## src/rtl/cdb_scheduler_pkg.sv

```systemverilog
// ============================================================================
// cdb_scheduler_pkg : shared widths, empty-tag constant and clog2 helper
// Revision: 1.0
// ============================================================================
`default_nettype none

package cdb_scheduler_pkg;

  localparam int DATA_W_DEF = 32;
  localparam int TAG_W_DEF  = 4;
  localparam int EMPTY_TAG  = 0;
  localparam int WAIT_W     = 4;

  typedef logic [WAIT_W-1:0] wait_t;

  function automatic int clog2(input int value);
    int result;
    int v;
    result = 0;
    v      = value - 1;
    while (v > 0) begin
      result = result + 1;
      v      = v >> 1;
    end
    return result;
  endfunction

endpackage

`default_nettype wire

```

## src/rtl/cdb_scheduler_rr_arbiter.sv

```systemverilog
// ============================================================================
// cdb_scheduler_rr_arbiter : combinational round-robin arbiter with forced
// lowest-index priority override. Revision: 1.0
// ============================================================================
`default_nettype none

module cdb_scheduler_rr_arbiter #(
  parameter int NUM_REQ = 4,
  parameter int SRC_W   = 2
) (
  input  logic [NUM_REQ-1:0] req_i,
  input  logic [SRC_W-1:0]   ptr_i,
  input  logic [NUM_REQ-1:0] force_i,
  input  logic               enable_i,
  output logic [NUM_REQ-1:0] grant_o,
  output logic [SRC_W-1:0]   idx_o
);

  logic [NUM_REQ-1:0] rot;
  int                 sel;
  int                 pos;

  always_comb begin
    grant_o = '0;
    idx_o   = '0;
    sel     = -1;
    pos     = 0;
    // rot[k] is the request sitting k places after the pointer
    rot     = NUM_REQ'({req_i, req_i} >> ptr_i);
    if (enable_i) begin
      for (int i = NUM_REQ - 1; i >= 0; i--) begin
        if (force_i[i] && req_i[i]) sel = i;
      end
      if (sel < 0) begin
        for (int k = NUM_REQ - 1; k >= 0; k--) begin
          if (rot[k]) begin
            pos = int'(ptr_i) + k;
            if (pos >= NUM_REQ) pos = pos - NUM_REQ;
            sel = pos;
          end
        end
      end
      if (sel >= 0) begin
        idx_o = SRC_W'(sel);
        for (int i = 0; i < NUM_REQ; i++) begin
          grant_o[i] = (sel == i);
        end
      end
    end
  end

endmodule

`default_nettype wire

```

## src/rtl/cdb_scheduler.sv

```systemverilog
// ============================================================================
// cdb_scheduler : shares the common data bus between functional units with
// round-robin, starvation override, flush kill and registered broadcast.
// Revision: 1.0
// ============================================================================
`default_nettype none

module cdb_scheduler
  import cdb_scheduler_pkg::*;
#(
  parameter int NUM_REQ  = 4,
  parameter int DATA_W   = DATA_W_DEF,
  parameter int TAG_W    = TAG_W_DEF,
  parameter int SRC_W    = 2,
  parameter int MAX_WAIT = 7
) (
  input  logic                      clk_i,
  input  logic                      rst_ni,
  input  logic                      flush_i,
  input  logic [NUM_REQ-1:0]        req_valid_i,
  input  logic [NUM_REQ*DATA_W-1:0] req_data_i,
  input  logic [NUM_REQ*TAG_W-1:0]  req_tag_i,
  output logic [NUM_REQ-1:0]        req_ready_o,
  output logic                      cdb_valid_o,
  output logic [DATA_W-1:0]         cdb_data_o,
  output logic [TAG_W-1:0]          cdb_tag_o,
  output logic [SRC_W-1:0]          cdb_src_o
);

  if ((SRC_W != clog2(NUM_REQ)) || (NUM_REQ < 2) || (NUM_REQ > 8) ||
      (MAX_WAIT < 1) || (MAX_WAIT > 15)) begin : g_bad_params
    $error("cdb_scheduler: illegal parameter combination");
  end

  localparam wait_t MAX_WAIT_C = wait_t'(MAX_WAIT);

  wait_t              wait_q [NUM_REQ];
  wait_t              wait_d [NUM_REQ];
  logic [SRC_W-1:0]   rr_ptr_q, rr_ptr_d;
  logic [NUM_REQ-1:0] force_vec;
  logic [NUM_REQ-1:0] grant;
  logic [SRC_W-1:0]   grant_idx;
  logic               grant_any;
  logic               arb_en;
  logic [DATA_W-1:0]  sel_data;
  logic [TAG_W-1:0]   sel_tag;

  logic               cdb_valid_q;
  logic [DATA_W-1:0]  cdb_data_q;
  logic [TAG_W-1:0]   cdb_tag_q;
  logic [SRC_W-1:0]   cdb_src_q;

  // Gating with rst_ni keeps req_ready low for the whole reset window
  assign arb_en = rst_ni & ~flush_i;

  always_comb begin
    force_vec = '0;
    for (int i = 0; i < NUM_REQ; i++) begin
      force_vec[i] = req_valid_i[i] && (wait_q[i] == MAX_WAIT_C);
    end
  end

  cdb_scheduler_rr_arbiter #(
    .NUM_REQ (NUM_REQ),
    .SRC_W   (SRC_W)
  ) u_arb (
    .req_i    (req_valid_i),
    .ptr_i    (rr_ptr_q),
    .force_i  (force_vec),
    .enable_i (arb_en),
    .grant_o  (grant),
    .idx_o    (grant_idx)
  );

  assign grant_any   = |grant;
  assign req_ready_o = grant;

  always_comb begin
    sel_data = '0;
    sel_tag  = '0;
    for (int i = 0; i < NUM_REQ; i++) begin
      if (grant[i]) begin
        sel_data = req_data_i[i*DATA_W +: DATA_W];
        sel_tag  = req_tag_i[i*TAG_W +: TAG_W];
      end
    end
  end

  always_comb begin
    rr_ptr_d = rr_ptr_q;
    if (grant_any) begin
      rr_ptr_d = (grant_idx == SRC_W'(NUM_REQ - 1)) ? '0 : grant_idx + SRC_W'(1);
    end
  end

  always_comb begin
    for (int i = 0; i < NUM_REQ; i++) begin
      wait_d[i] = wait_q[i];
      if (flush_i || !req_valid_i[i] || grant[i]) begin
        wait_d[i] = '0;
      end else if (wait_q[i] != MAX_WAIT_C) begin
        wait_d[i] = wait_q[i] + wait_t'(1);
      end
    end
  end

  always_ff @(posedge clk_i or negedge rst_ni) begin
    if (!rst_ni) begin
      rr_ptr_q    <= '0;
      cdb_valid_q <= 1'b0;
      cdb_data_q  <= '0;
      cdb_tag_q   <= TAG_W'(EMPTY_TAG);
      cdb_src_q   <= '0;
      for (int i = 0; i < NUM_REQ; i++) begin
        wait_q[i] <= '0;
      end
    end else begin
      rr_ptr_q    <= rr_ptr_d;
      cdb_valid_q <= grant_any;
      for (int i = 0; i < NUM_REQ; i++) begin
        wait_q[i] <= wait_d[i];
      end
      if (grant_any) begin
        cdb_data_q <= sel_data;
        cdb_tag_q  <= sel_tag;
        cdb_src_q  <= grant_idx;
      end
    end
  end

  assign cdb_valid_o = cdb_valid_q;
  assign cdb_data_o  = cdb_data_q;
  assign cdb_tag_o   = cdb_tag_q;
  assign cdb_src_o   = cdb_src_q;

endmodule

`default_nettype wire

```

## config.mk

```make
export PLATFORM = asap7
export DESIGN_NAME = cdb_scheduler
export DESIGN_NICKNAME = d
export VERILOG_FILES = /design/src/rtl/cdb_scheduler_pkg.sv /design/src/rtl/cdb_scheduler_rr_arbiter.sv /design/src/rtl/cdb_scheduler.sv
export SDC_FILE = /design/constraint.sdc
export NUM_CORES = 1
export LEC_CHECK = 0
export ABC_CLOCK_PERIOD_IN_PS = 490
export BUFFER_PORTS_ARGS = -buffer_cell BUFx2_ASAP7_75t_R
export CAP_MARGIN = 20
export CORE_AREA = 1.5 1.5 14.4 13.3
export CORNER = TC
export DETAILED_ROUTE_END_ITERATION = 8
export DIE_AREA = 0 0 15.9 14.8
export PLACE_DENSITY_LB_ADDON = 0.25
export SLEW_MARGIN = 20
export SYNTH_ARGS = -nofsm -noshare
export SYNTH_HDL_FRONTEND = slang
export SYNTH_SLANG_ARGS = --single-unit
```

## constraint.sdc

```tcl
# times in ps, capacitances in fF
create_clock -name clk_i -period 490 [get_ports clk_i]
set_clock_uncertainty 20 [all_clocks]
set_input_delay 24.5 -clock clk_i [delete_from_list [all_inputs] [get_ports clk_i]]
set_output_delay 24.5 -clock clk_i [all_outputs]
set_load 1 [all_outputs]
```

Word level (Yosys, flattened, before mapping)
Index checks and enable logic that the tools add are counted.
{"block": "classes", "addsub": 12, "order_cmp": 6, "eq_ne": 12, "shifts": 1, "n_mux": 36, "bitwise": 2, "reduce_logical": 26}
{"cell": "32-bit two-way mux", "count": 19}
{"cell": "32-bit by 4-bit >= comparator with 1-bit output (second input constant)", "count": 3}
{"cell": "32-bit by 4-bit subtractor with 32-bit output (second input constant)", "count": 3}
{"cell": "32-bit by 3-bit equality test with 1-bit output (second input constant)", "count": 2}
{"cell": "4-bit two-way mux", "count": 14}
{"cell": "32-bit by 2-bit equality test with 1-bit output (second input constant)", "count": 1}
{"cell": "32-bit by 1-bit >= comparator with 1-bit output (second input constant)", "count": 1}
{"cell": "32-bit logical NOT", "count": 1}
{"cell": "32-bit by 1-bit < comparator with 1-bit output (second input constant)", "count": 1}
{"cell": "4-bit by 1-bit adder with 4-bit output (second input constant)", "count": 4}
{"cell": "4-bit by 3-bit equality test with 1-bit output (second input constant)", "count": 4}
{"cell": "4-bit by 3-bit != test with 1-bit output (second input constant)", "count": 4}
{"cell": "1-bit logical AND", "count": 8}
{"cell": "1-bit logical OR", "count": 8}
{"cell": "2-bit nonzero test", "count": 4}
{"cell": "8-bit by 2-bit right shift with 4-bit output", "count": 1}
{"cell": "2-bit by 2-bit adder with 3-bit output (second input constant)", "count": 2}
{"cell": "2-bit two-way mux", "count": 3}
{"cell": "1-bit logical NOT", "count": 4}
{"cell": "4-bit OR reduction", "count": 1}
{"cell": "2-bit by 3-bit subtractor with 4-bit output (second input constant)", "count": 1}
{"cell": "2-bit by 1-bit adder with 3-bit output (second input constant)", "count": 1}
{"cell": "2-bit by 3-bit >= comparator with 1-bit output (second input constant)", "count": 1}
{"cell": "2-bit by 1-bit adder with 2-bit output (second input constant)", "count": 1}
{"cell": "other kinds (3)", "count": 3}
{"block": "word_totals", "reg_bits": 57, "in_bits": 151, "output_inout_bits": 43}

Logic depth before layout (Yosys ltp)
Gate-level depths: netlist (run 1).
{"block": "depth", "word_depth": 21, "depth_mapped": 11}

By module
A second synthesis (run 1) with hierarchy kept.
{"block": "hier_totals", "hier_cells": 475, "hier_area_um2": 64.560}
{"module": "cdb_scheduler", "n_inst": 1, "cells_each": 428, "area_each_um2": 59.545, "seq_area_each_um2": 21.608}
{"module": "cdb_scheduler_rr_arbiter", "n_inst": 1, "cells_each": 47, "area_each_um2": 5.016, "seq_area_each_um2": 0.000}

Least setup slack after synthesis (run 1)
OpenSTA, ideal clock, no wires.
{"block": "synth_timing", "path_type": "register -> register", "from": "register rr_ptr_q[1]", "to": "register cdb_data_q[16] (netlist: cdb_data_o[16])", "arrival_ps": 363.7, "required_time_ps": 451.2, "slack_ps": 87.5, "stages_incl_launch_ff": 9, "path_buffers": 1, "synth_period_minus_slack_ps": 402.5, "cell_sequence": "DFFASRHQNx1 > INVx2 > AOI211x1 > OA221x2 > OR5x2 > AOI211x1 > BUFx6f > AO221x1 > OA22x2"}
{"block": "synth_via", "word_cells_on_any_way": 34}
{"item": "from (decl)", "line_no": "cdb_scheduler.sv:39", "rtl": "logic [SRC_W-1:0] rr_ptr_q, rr_ptr_d;"}
{"item": "from (signal assigned)", "line_no": "cdb_scheduler.sv:118", "rtl": "rr_ptr_q <= rr_ptr_d;"}
{"item": "2-bit by 2-bit adder with 3-bit output", "line_no": "cdb_scheduler_rr_arbiter.sv:37", "rtl": "pos = int'(ptr_i) + k;"}
{"item": "32-bit by 4-bit subtractor with 32-bit output / 32-bit by 4-bit >= comparator with 1-bit output (equally long branches)", "line_no": "cdb_scheduler_rr_arbiter.sv:38", "rtl": "if (pos >= NUM_REQ) pos = pos - NUM_REQ;"}
{"item": "32-bit two-way mux", "line_no": "cdb_scheduler_rr_arbiter.sv:38"}
{"item": "32-bit two-way mux (3 in series)", "line_no": "cdb_scheduler_rr_arbiter.sv:36", "rtl": "if (rot[k]) begin"}
{"item": "32-bit two-way mux *", "line_no": "cdb_scheduler_rr_arbiter.sv:36"}
{"item": "32-bit two-way mux *", "line_no": "cdb_scheduler_rr_arbiter.sv:34", "rtl": "if (sel < 0) begin"}
{"item": "32-bit two-way mux *", "line_no": "cdb_scheduler_rr_arbiter.sv:30", "rtl": "if (enable_i) begin"}
{"item": "32-bit by 1-bit >= comparator with 1-bit output / 32-bit by 3-bit equality test with 1-bit output (equally long branches)", "line_no": "cdb_scheduler_rr_arbiter.sv:43, cdb_scheduler_rr_arbiter.sv:46"}
{"item": "4-bit two-way mux *", "line_no": "cdb_scheduler_rr_arbiter.sv:43", "rtl": "if (sel >= 0) begin"}
{"item": "4-bit two-way mux *", "line_no": "cdb_scheduler_rr_arbiter.sv:30"}
{"item": "net req_ready_o[2]", "line_no": "cdb_scheduler.sv:23", "rtl": "output logic [NUM_REQ-1:0] req_ready_o,"}
{"item": "32-bit two-way mux (2 in series)", "line_no": "cdb_scheduler.sv:82", "rtl": "if (grant[i]) begin"}
{"item": "to (signal assigned)", "line_no": "cdb_scheduler.sv:124", "rtl": "cdb_data_q <= sel_data;"}
{"item": "to (decl)", "line_no": "cdb_scheduler.sv:49", "rtl": "logic [DATA_W-1:0] cdb_data_q;"}
Mark *: on every way through the listed nets, which the timed path passes. The rest lies on a longest branch. The select of a mux whose other input is x is not followed.
A chain may end at the register's enable or synchronous reset.

Worst setup path after layout (run 1)
{"block": "layout_timing", "from": "register rr_ptr_q[1]", "to": "output port req_ready_o[0]"}
{"block": "layout_via", "elab_chain_cells": 12, "word_cells_on_any_way": 26}
{"item": "2-bit by 2-bit adder with 3-bit output", "line_no": "cdb_scheduler_rr_arbiter.sv:37"}
{"item": "32-bit by 4-bit subtractor with 32-bit output / 32-bit by 4-bit >= comparator with 1-bit output (equally long branches)", "line_no": "cdb_scheduler_rr_arbiter.sv:38"}
{"item": "32-bit two-way mux", "line_no": "cdb_scheduler_rr_arbiter.sv:38"}
{"item": "32-bit two-way mux (3 in series)", "line_no": "cdb_scheduler_rr_arbiter.sv:36"}
{"item": "32-bit two-way mux *", "line_no": "cdb_scheduler_rr_arbiter.sv:36"}
{"item": "32-bit two-way mux *", "line_no": "cdb_scheduler_rr_arbiter.sv:34"}
{"item": "32-bit two-way mux *", "line_no": "cdb_scheduler_rr_arbiter.sv:30"}
{"item": "32-bit by 1-bit >= comparator with 1-bit output / 32-bit logical NOT (equally long branches)", "line_no": "cdb_scheduler_rr_arbiter.sv:43, cdb_scheduler_rr_arbiter.sv:46"}
{"item": "4-bit two-way mux *", "line_no": "cdb_scheduler_rr_arbiter.sv:43"}
{"item": "4-bit two-way mux *", "line_no": "cdb_scheduler_rr_arbiter.sv:30"}
{"item": "to (decl)", "line_no": "cdb_scheduler.sv:23"}
Mark *: on every way between the ends. The rest lies on a longest branch, timed or not. The select of a mux whose other input is x is not followed.

==> results of run 1 <==
==> cell families after synthesis <==
kind of cell / Yosys count / share of synthesized area (%)
simple gates: 152 / 24.0
flops: 57 / 34.5
compound gates: 148 / 30.7
buf+inv: 109 / 10.7
other cells: 1 / 0.0699
==> area by class of cell <==
class	instances	share of cell area, %
clock buffer	14	1.87
timing repair buffer	323	26.7
multi-input combinational	302	38.7
clock inverter	1	0.0812
sequential	57	24.1
inverter	61	3.05
tie	57	2.78
tap	86	2.79
==> synthesized netlist by cell type (4+ instances only) <==
| cell type | instances | area, µm² |
|---|---|---|
| BUFx3 | 6 | 0.525 |
| BUFx2 | 38 | 2.77 |
| AOI21x1 | 5 | 0.583 |
| AND5x1 | 21 | 2.45 |
| INVx1 | 58 | 2.54 |
| NOR2x1 | 5 | 0.437 |
| OR4x1 | 4 | 0.408 |
| AND4x1 | 22 | 2.25 |
| NAND2x1 | 6 | 0.525 |
| OA211x2 | 10 | 1.17 |
| OR3x1 | 10 | 0.875 |
| AO221x1 | 37 | 5.39 |
| DFFASRHQNx1 | 57 | 21.6 |
| OA22x2 | 36 | 5.25 |
| AND3x1 | 44 | 3.85 |
| AND2x2 | 28 | 2.45 |
| AO32x1 | 17 | 1.98 |
| AO21x1 | 30 | 2.62 |
| OR2x2 | 5 | 0.437 |
==> metrics by stage <==
stage	area, µm²	worst slack (ps)
floorplan	65.0	87.5
global placement	78.8	65.0
detailed placement	78.8	60.6
CTS	88.2	4.53
global route	89.7	0.515
finish	89.7	15.3
==> metal layers <==
| metal | global-route usage, % | part of all wire (%) | vias up |
|---|---|---|---|
| M1 | - | - | 2414 |
| M2 | 22.2 | 33 | 3387 |
| M3 | 19.2 | 44 | 627 |
| M4 | 4.17 | 15 | 124 |
| M5 | 4.41 | 8.1 | 0 |
| M6 | 0 | 0 | 0 |
| M7 | 0 | 0 | - |
==> path summary, 6_finish.rpt <==
kind	from	slack (ps)	cells after the start	endpoint
setup / recovery	rr_ptr_q[1]	15	8	req_ready_o[0]
hold / removal	req_data_i[96]	1	4	cdb_data_o[0]
setup reg to reg	rr_ptr_q[1]	30	11	cdb_data_o[11]
hold reg to reg	cdb_src_o[0]	50	2	cdb_src_o[0]
max in group asynchronous	rst_ni	393	3	wait_q[12]
min in group asynchronous	rst_ni	7	3	wait_q[11]
==> power breakdown <==
group	internal [W]	total [W]	switching, W
sequential	0.000142	0.000156	0.0000134
combinational	0.000145	0.000311	0.000166
clock	0.0000631	0.000114	0.0000509
==> what timing repair did <==
| item | 4_1_cts | 5_1_grt |
|---|---|---|
| hold buffers | 105 | 11 |
| endpoints found under the setup margin | 0 | 3 |
| resized for setup | 0 | 1 |
| endpoints found under the hold margin | 101 | 8 |
| setup buffers | 0 | 2 |
==> flip-flops by register name, indices dropped and copies added (netlist names) <==
name,cells
cdb_valid_o,1
cdb_tag_o,4
cdb_data_o,32
cdb_src_o,2
wait_q,16
rr_ptr_q,2
==> worst max-delay path, delay by kind of cell, from the launching register on <==
family | cells | cell delay, ps
buf+inv | 3 | 87
simple gates | 3 | 122
flops | 1 | 89
compound gates | 2 | 65
==> flow_summary.json, run 1 <==
{
  "yosysSeqAreaShare_pct": 34.5,
  "core-area_um2": 149,
  "rows": 43,
  "dr.pass1.iters": 4,
  "run_status": "completed",
  "ys_ff_latch": 57,
  "die_y_um": 14.8,
  "final_cell_mix": "311 x BUFx2, 58 x INVx1, 57 x DFFASRHQNx1, 57 x TIEHIx1, 44 x AND3x1",
  "vias": 6552,
  "p_leak_nw": 66.7,
  "grt_remaining_overflow": 0,
  "antenna_cells": 0,
  "final-setup-viol-count": 0,
  "m2_length_um": 683,
  "multi_input_area_um2": 34.7,
  "areaGrowthSynthToFinish_pct": 43.5,
  "start_util_pct": 41.9,
  "max_freq_ghz": 2.11,
  "gp_congestion": 0.597,
  "num-nets-final": 962,
  "path_cells": "INVx2 -> AOI211x1 -> OA221x2 -> OR5x2 -> NAND2x1 -> BUFx3 -> AND2x2 -> BUFx2",
  "cts.path.max_buffers": 2,
  "ys_types": 38,
  "cellPowerDensity_nw_per_um2": 6470,
  "crit_slowest_cell": "DFFASRHQNx1",
  "htreeDepth": 3,
  "worstSkewPairLatency_ps": 64,
  "finalCriticalPeriod_ps": 475,
  "min_period_over_period_pct": 96.9,
  "grt_max_degree": 96,
  "ir_drop_v": 0.00248,
  "grt_usage_pct": 10.2,
  "hold_viol_final": 0,
  "finalNonFillerCells": 901,
  "cp.arrival_ps": 430,
  "regArea_um2": 21.6,
  "numCtsBuffers": 9,
  "dpl.cell_count": 766,
  "relSlewSlack_pct": 33.6,
  "cts_tree": "done",
  "critPathLaunchType": "flop",
  "final_util_pct": 60.1,
  "ys.flop_type": "DFFASRHQNx1",
  "final_max_slew_viol_count": 0,
  "hold_slack_ps": 1.01,
  "ant_nets": 0,
  "syn_area_um2": 62.5,
  "tns_ps": 0,
  "cts_sinks": 57,
  "cap_violations": 0,
  "drt-total-wl_mm": 2.10,
  "power.total_w": 0.000580,
  "routed_wire_length_per_instance_um": 2.33,
  "drtIter0Drc": 259,
  "required_ps": 446,
  "drc": 0,
  "dpl.hpwl_mm": 1.43,
  "synth-async-reset-ratio_pct": 100,
  "layout-drive-gt1-share_pct": 53.5,
  "wl_m3_um": 924,
  "dieArea_um2": 235,
  "yosysWarnings": 1,
  "clk_pin_slew_ps": 21,
  "tightest_slew_ps": 212,
  "timing_worst_setup_path_type": "reg2out",
  "max_stage_delay_ps": 89,
  "grt_pass1_wl_mm": 3.02,
  "via_per_inst": 7.27,
  "fillers": 799,
  "rsz0062_at_grt": "no",
  "clockRootBuffer": "BUFx4",
  "dr_wl_m4_um": 321,
  "hold_class": "in2reg",
  "port_buffers": 193,
  "cp_max_fo": 12,
  "crit_path_end_kind": "primary output",
  "grt_pass1_vias": 5971,
  "final_common_cell": "BUFx2",
  "syn_inst": 467,
  "die_w_um": 15.9,
  "syn_area_per_cell_um2": 0.134,
  "ios": 194
}
Note: power is estimated with default switching activity, not from simulation.
==> run 2: changes to the inputs <==
Settings changed: CORE_AREA 1.5 1.5 14.4 13.3 to 1.5 1.5 16.9 15.5, CTS_BUF_LIST set to BUFx8_ASAP7_75t_R, DIE_AREA 0 0 15.9 14.8 to 0 0 18.4 17.
==> flow_summary.json, run 2 (synthesis results as in run 1) <==
{
  "crit_path_end_kind": "primary output",
  "grt_pass1_wl_mm": 3.15,
  "vias": 6229,
  "gp_congestion": 0.543,
  "timing_worst_setup_path_type": "reg2out",
  "clk_pin_slew_ps": 15,
  "relSlewSlack_pct": 42.7,
  "largest_reg_flops": 32,
  "cts.path.max_buffers": 2,
  "final_max_slew_viol_count": 0,
  "layout-drive-gt1-share_pct": 49.1,
  "m2_length_um": 803,
  "htreeDepth": 3,
  "wl_m3_um": 900,
  "final_cell_mix": "240 x BUFx2, 58 x INVx1, 57 x DFFASRHQNx1, 57 x TIEHIx1, 44 x AND3x1",
  "rsz0062_at_grt": "no",
  "rows": 51,
  "fillers": 1096,
  "crit_slowest_cell": "DFFASRHQNx1",
  "cts_hold_buf": 45,
  "numCtsBuffers": 9,
  "die_y_um": 17,
  "max_freq_ghz": 2.12,
  "run_status": "completed",
  "worstSkewPairLatency_ps": 53,
  "tns_ps": 0,
  "tightest_slew_ps": 183,
  "clockRootBuffer": "BUFx8",
  "path_cells": "OR3x1 -> OR3x1 -> NAND2x1 -> OA31x2 -> BUFx3 -> NAND2x1 -> BUFx3 -> AND2x2 -> BUFx2",
  "dr.pass1.iters": 4,
  "start_util_pct": 29.6,
  "drtIter0Drc": 205,
  "hold_class": "in2reg",
  "finalCriticalPeriod_ps": 473,
  "cts_resized": 0,
  "port_buffers": 193,
  "cp_max_fo": 22,
  "ios": 194,
  "grt_max_degree": 96,
  "hold_viol_final": 0,
  "grt_usage_pct": 7.91,
  "dr_wl_m4_um": 285,
  "cp.arrival_ps": 428,
  "dieArea_um2": 313,
  "cts_sinks": 57,
  "grt_remaining_overflow": 0,
  "areaGrowthSynthToFinish_pct": 36.5,
  "cts_tree": "done",
  "final_common_cell": "BUFx2",
  "drc": 0,
  "cellPowerDensity_nw_per_um2": 6690,
  "die_w_um": 18.4,
  "ant_nets": 0,
  "final_util_pct": 40.4,
  "ir_drop_v": 0.00223,
  "max_stage_delay_ps": 81,
  "min_period_over_period_pct": 96.5,
  "dpl.hpwl_mm": 1.52,
  "required_ps": 446,
  "cts_setup_buffers": 0,
  "drt-total-wl_mm": 2.12,
  "core-area_um2": 211,
  "routed_wire_length_per_instance_um": 2.50,
  "grt_pass1_vias": 5773,
  "via_per_inst": 7.36,
  "power.total_w": 0.000571,
  "antenna_cells": 0,
  "num-nets-final": 891,
  "final-setup-viol-count": 0,
  "cap_violations": 0,
  "p_leak_nw": 62.6,
  "critPathLaunchType": "flop"
}
-- run 2: changes by cell type in the layout (fill, tap and decap cells not counted), sizes merged --
| cell | previous run | this run |
|---|---|---|
| OA31 | 3 | 2 |
| AO31 | 2 | 1 |
| BUF | 337 | 264 |
| INV | 62 | 66 |
-- run 2: area by class of cell --
| type | count | area [µm²] | share of cell area, % |
|---|---|---|---|
| Clock buffer | 10 | 1.75 | 2.05 |
| Clock inverter | 5 | 0.379 | 0.444 |
| Inverter | 61 | 2.74 | 3.21 |
| Multi-Input combinational cell | 300 | 34.2 | 40.0 |
| Sequential cell | 57 | 21.6 | 25.3 |
| Tap cell | 102 | 2.97 | 3.48 |
| Tie cell | 57 | 2.49 | 2.92 |
| Timing Repair Buffer | 254 | 19.2 | 22.5 |
-- run 2: worst paths after layout --
path	start	end	slack (ps)	cells after the start
min in group asynchronous	rst_ni	wait_q[2]	4	2
setup reg to reg	wait_q[9]	cdb_data_o[21]	18	12
max in group asynchronous	rst_ni	cdb_data_o[19]	400	2
hold / removal	req_data_i[94]	cdb_data_o[30]	3	3
setup / recovery	wait_q[9]	req_ready_o[0]	17	9
hold reg to reg	cdb_src_o[0]	cdb_src_o[0]	50	2
-- run 2: report_power, final --
part	switching (W)	total (W)	leakage, nW	internal [W]
Combinational	0.000159	0.000285	50.2	0.000126
Clock	0.0000570	0.000130	2.80	0.0000729
Sequential	0.0000131	0.000156	9.63	0.000143
Total	0.000229	0.000571	62.6	0.000342
-- run 2: per-stage QoR --
stage          area, µm²  std cells  hold slack, ps  setup slack [ps]
6_report            85.4        846            2.95              17.3
5_1_grt             85.4        846           0.349              1.29
3_3_place_gp        79.2        782            40.6              51.8
3_5_place_dp        79.2        782            41.7              39.7
2_1_floorplan       65.0        523           -16.7              87.5
4_1_cts             84.6        842         0.00740              14.5
-- run 2: critical path: cells and delay by family (launching register included) --
kind / cells / cell delay [ps]
simple gates: 5 / 159
buf+inv: 3 / 95
flops: 1 / 81
compound gates: 1 / 37
-- run 2: per-layer routing --
layer | part of all wire [%] | vias up | GRT usage (%)
M3 | 43 | 517 | 14.3
M4 | 13 | 99 | 3.86
M2 | 38 | 3346 | 18.1
M5 | 6.0 | 0 | 2.69
M7 | 0 | - | 0
M6 | 0 | 0 | 0
M1 | - | 2267 | -
==> run 3: changes to the inputs <==
Settings changed: ABC_CLOCK_PERIOD_IN_PS 490 to 530.
Clock period 490 ps to 530 ps, I/O delays scaled along.
==> flow_summary.json, run 3 (synthesis results as in run 1) <==
{
  "grt_pass1_vias": 5694,
  "die_w_um": 18.4,
  "rr_worst_depth": 11,
  "timing_worst_setup_path_type": "reg2out",
  "cts_sinks": 57,
  "worstHoldStart": "req_data_i[14]",
  "cts_setup_buffers": 0,
  "vias": 6100,
  "numCtsBuffers": 9,
  "max_stage_delay_ps": 81,
  "port_buffers": 193,
  "p_leak_nw": 60.1,
  "largest_reg_flops": 32,
  "relSlewSlack_pct": 13.2,
  "core-area_um2": 211,
  "num-nets-final": 876,
  "ant_nets": 0,
  "grt_usage_pct": 7.76,
  "min_period_over_period_pct": 92.5,
  "finalCriticalPeriod_ps": 491,
  "cap_violations": 0,
  "cp_max_fo": 27,
  "crit_slowest_cell": "DFFASRHQNx1",
  "cts_hold_buf": 34,
  "die_y_um": 17,
  "crit_path_end_kind": "primary output",
  "htreeDepth": 3,
  "drc": 0,
  "clockRootBuffer": "BUFx8",
  "areaGrowthSynthToFinish_pct": 33.8,
  "drtIter0Drc": 195,
  "final_cell_mix": "227 x BUFx2, 59 x INVx1, 57 x DFFASRHQNx1, 57 x TIEHIx1, 44 x AND3x1",
  "dpl.hpwl_mm": 1.54,
  "antenna_cells": 0,
  "drt-total-wl_mm": 2.06,
  "cellPowerDensity_nw_per_um2": 6140,
  "hold_viol_final": 0,
  "worstSkewPairLatency_ps": 52,
  "rsz0062_at_grt": "no",
  "dieArea_um2": 313,
  "dpl-instance-area_um2": 79.2,
  "clk_pin_slew_ps": 14,
  "cts.path.max_buffers": 2,
  "routed_wire_length_per_instance_um": 2.47,
  "tightest_slew_ps": 278,
  "max_freq_ghz": 2.04,
  "cts_tree": "done",
  "gp_congestion": 0.562,
  "start_util_pct": 29.6,
  "regArea_um2": 21.6,
  "rrSetupSlack_ps": 82,
  "final_common_cell": "BUFx2",
  "dr.pass1.iters": 4,
  "run_status": "completed",
  "cts_resized": 0,
  "rows": 51,
  "r2r_start": "wait_q[9]",
  "path_cells": "OR3x1 -> OR3x1 -> NAND2x1 -> AO31x2 -> BUFx3 -> AND2x2 -> AND2x2 -> BUFx2",
  "via_per_inst": 7.34,
  "ios": 194,
  "multi_input_area_um2": 34.2,
  "critPathLaunchType": "flop",
  "ir_drop_v": 0.00295,
  "tns_ps": 0,
  "r2r-end": "cdb_data_o[3]",
  "layout-drive-gt1-share_pct": 47.9,
  "required_ps": 484,
  "final-setup-viol-count": 0,
  "hold_depth": 3,
  "final_area_um2": 83.7,
  "final_max_slew_viol_count": 0,
  "grt_max_degree": 96,
  "fillers": 1071,
  "hold_class": "in2reg",
  "cp.arrival_ps": 444,
  "grt_pass1_wl_mm": 3.10,
  "grt_remaining_overflow": 0,
  "holdPathEnd": "cdb_data_o[14]"
}
[run 3: critical path, delay by kind of cell, from the launching register on]
| family | cells | cell delay, ps |
|---|---|---|
| DFF | 1 | 81 |
| AOI/OAI and AO/OA | 1 | 37 |
| buffers and inverters | 2 | 61 |
| and+or+nand+nor | 5 | 205 |
[run 3: per-stage QoR]
stage	setup WS, ps	hold WS, ps	cells	power [W]	utilization [%]
final	39.5	3.32	831	0.000514	39.6
after global routing	24.3	0.101	831	0.000534	39.6
after CTS	43.1	0.279	831	0.000517	39.6
after detailed placement	93.2	44.1	782	0.000394	37.5
after global placement	101	42.5	782	0.000392	37.5
after floorplan	128	-14.7	523	0.000336	-
[run 3: worst max-delay path by stage]
stage | from | depth (start not counted) | end | slack (ps)
after detailed placement | rr_ptr_q[1] | 8 | cdb_data_o[9] | 93
after CTS | wait_q[9] | 8 | req_ready_o[0] | 43
after global routing | wait_q[9] | 8 | req_ready_o[0] | 24
after floorplan | rr_ptr_q[1] | 8 | cdb_data_o[16] | 128
final | wait_q[9] | 8 | req_ready_o[0] | 39
after global placement | rr_ptr_q[1] | 8 | cdb_data_o[9] | 101
[run 3: final cells by class]
type | count | area share [%]
repair buffers | 239 | 21.1
multi-input cells | 300 | 40.9
flip-flops and latches | 57 | 25.8
clock buffers | 10 | 2.09
inverters | 61 | 3.28
clock inverters | 5 | 0.331
well taps | 102 | 3.55
tie cells | 57 | 2.98
[run 3: where the power goes]
| group | internal (W) | leakage, nW | switching [W] |
|---|---|---|---|
| combinational | 0.000111 | 47.9 | 0.000144 |
| sequential | 0.000132 | 9.63 | 0.0000121 |
| clock | 0.0000658 | 2.62 | 0.0000487 |
[run 3: metal layers]
| metal | vias to the layer above | wire [µm] | global-route usage, % |
|---|---|---|---|
| M7 | - | 0 | 0 |
| M6 | 4 | 0 | 0 |
| M5 | 6 | 118 | 2.71 |
| M4 | 87 | 299 | 3.98 |
| M3 | 498 | 880 | 14.2 |
| M2 | 3269 | 756 | 17.3 |
| M1 | 2236 | - | - |
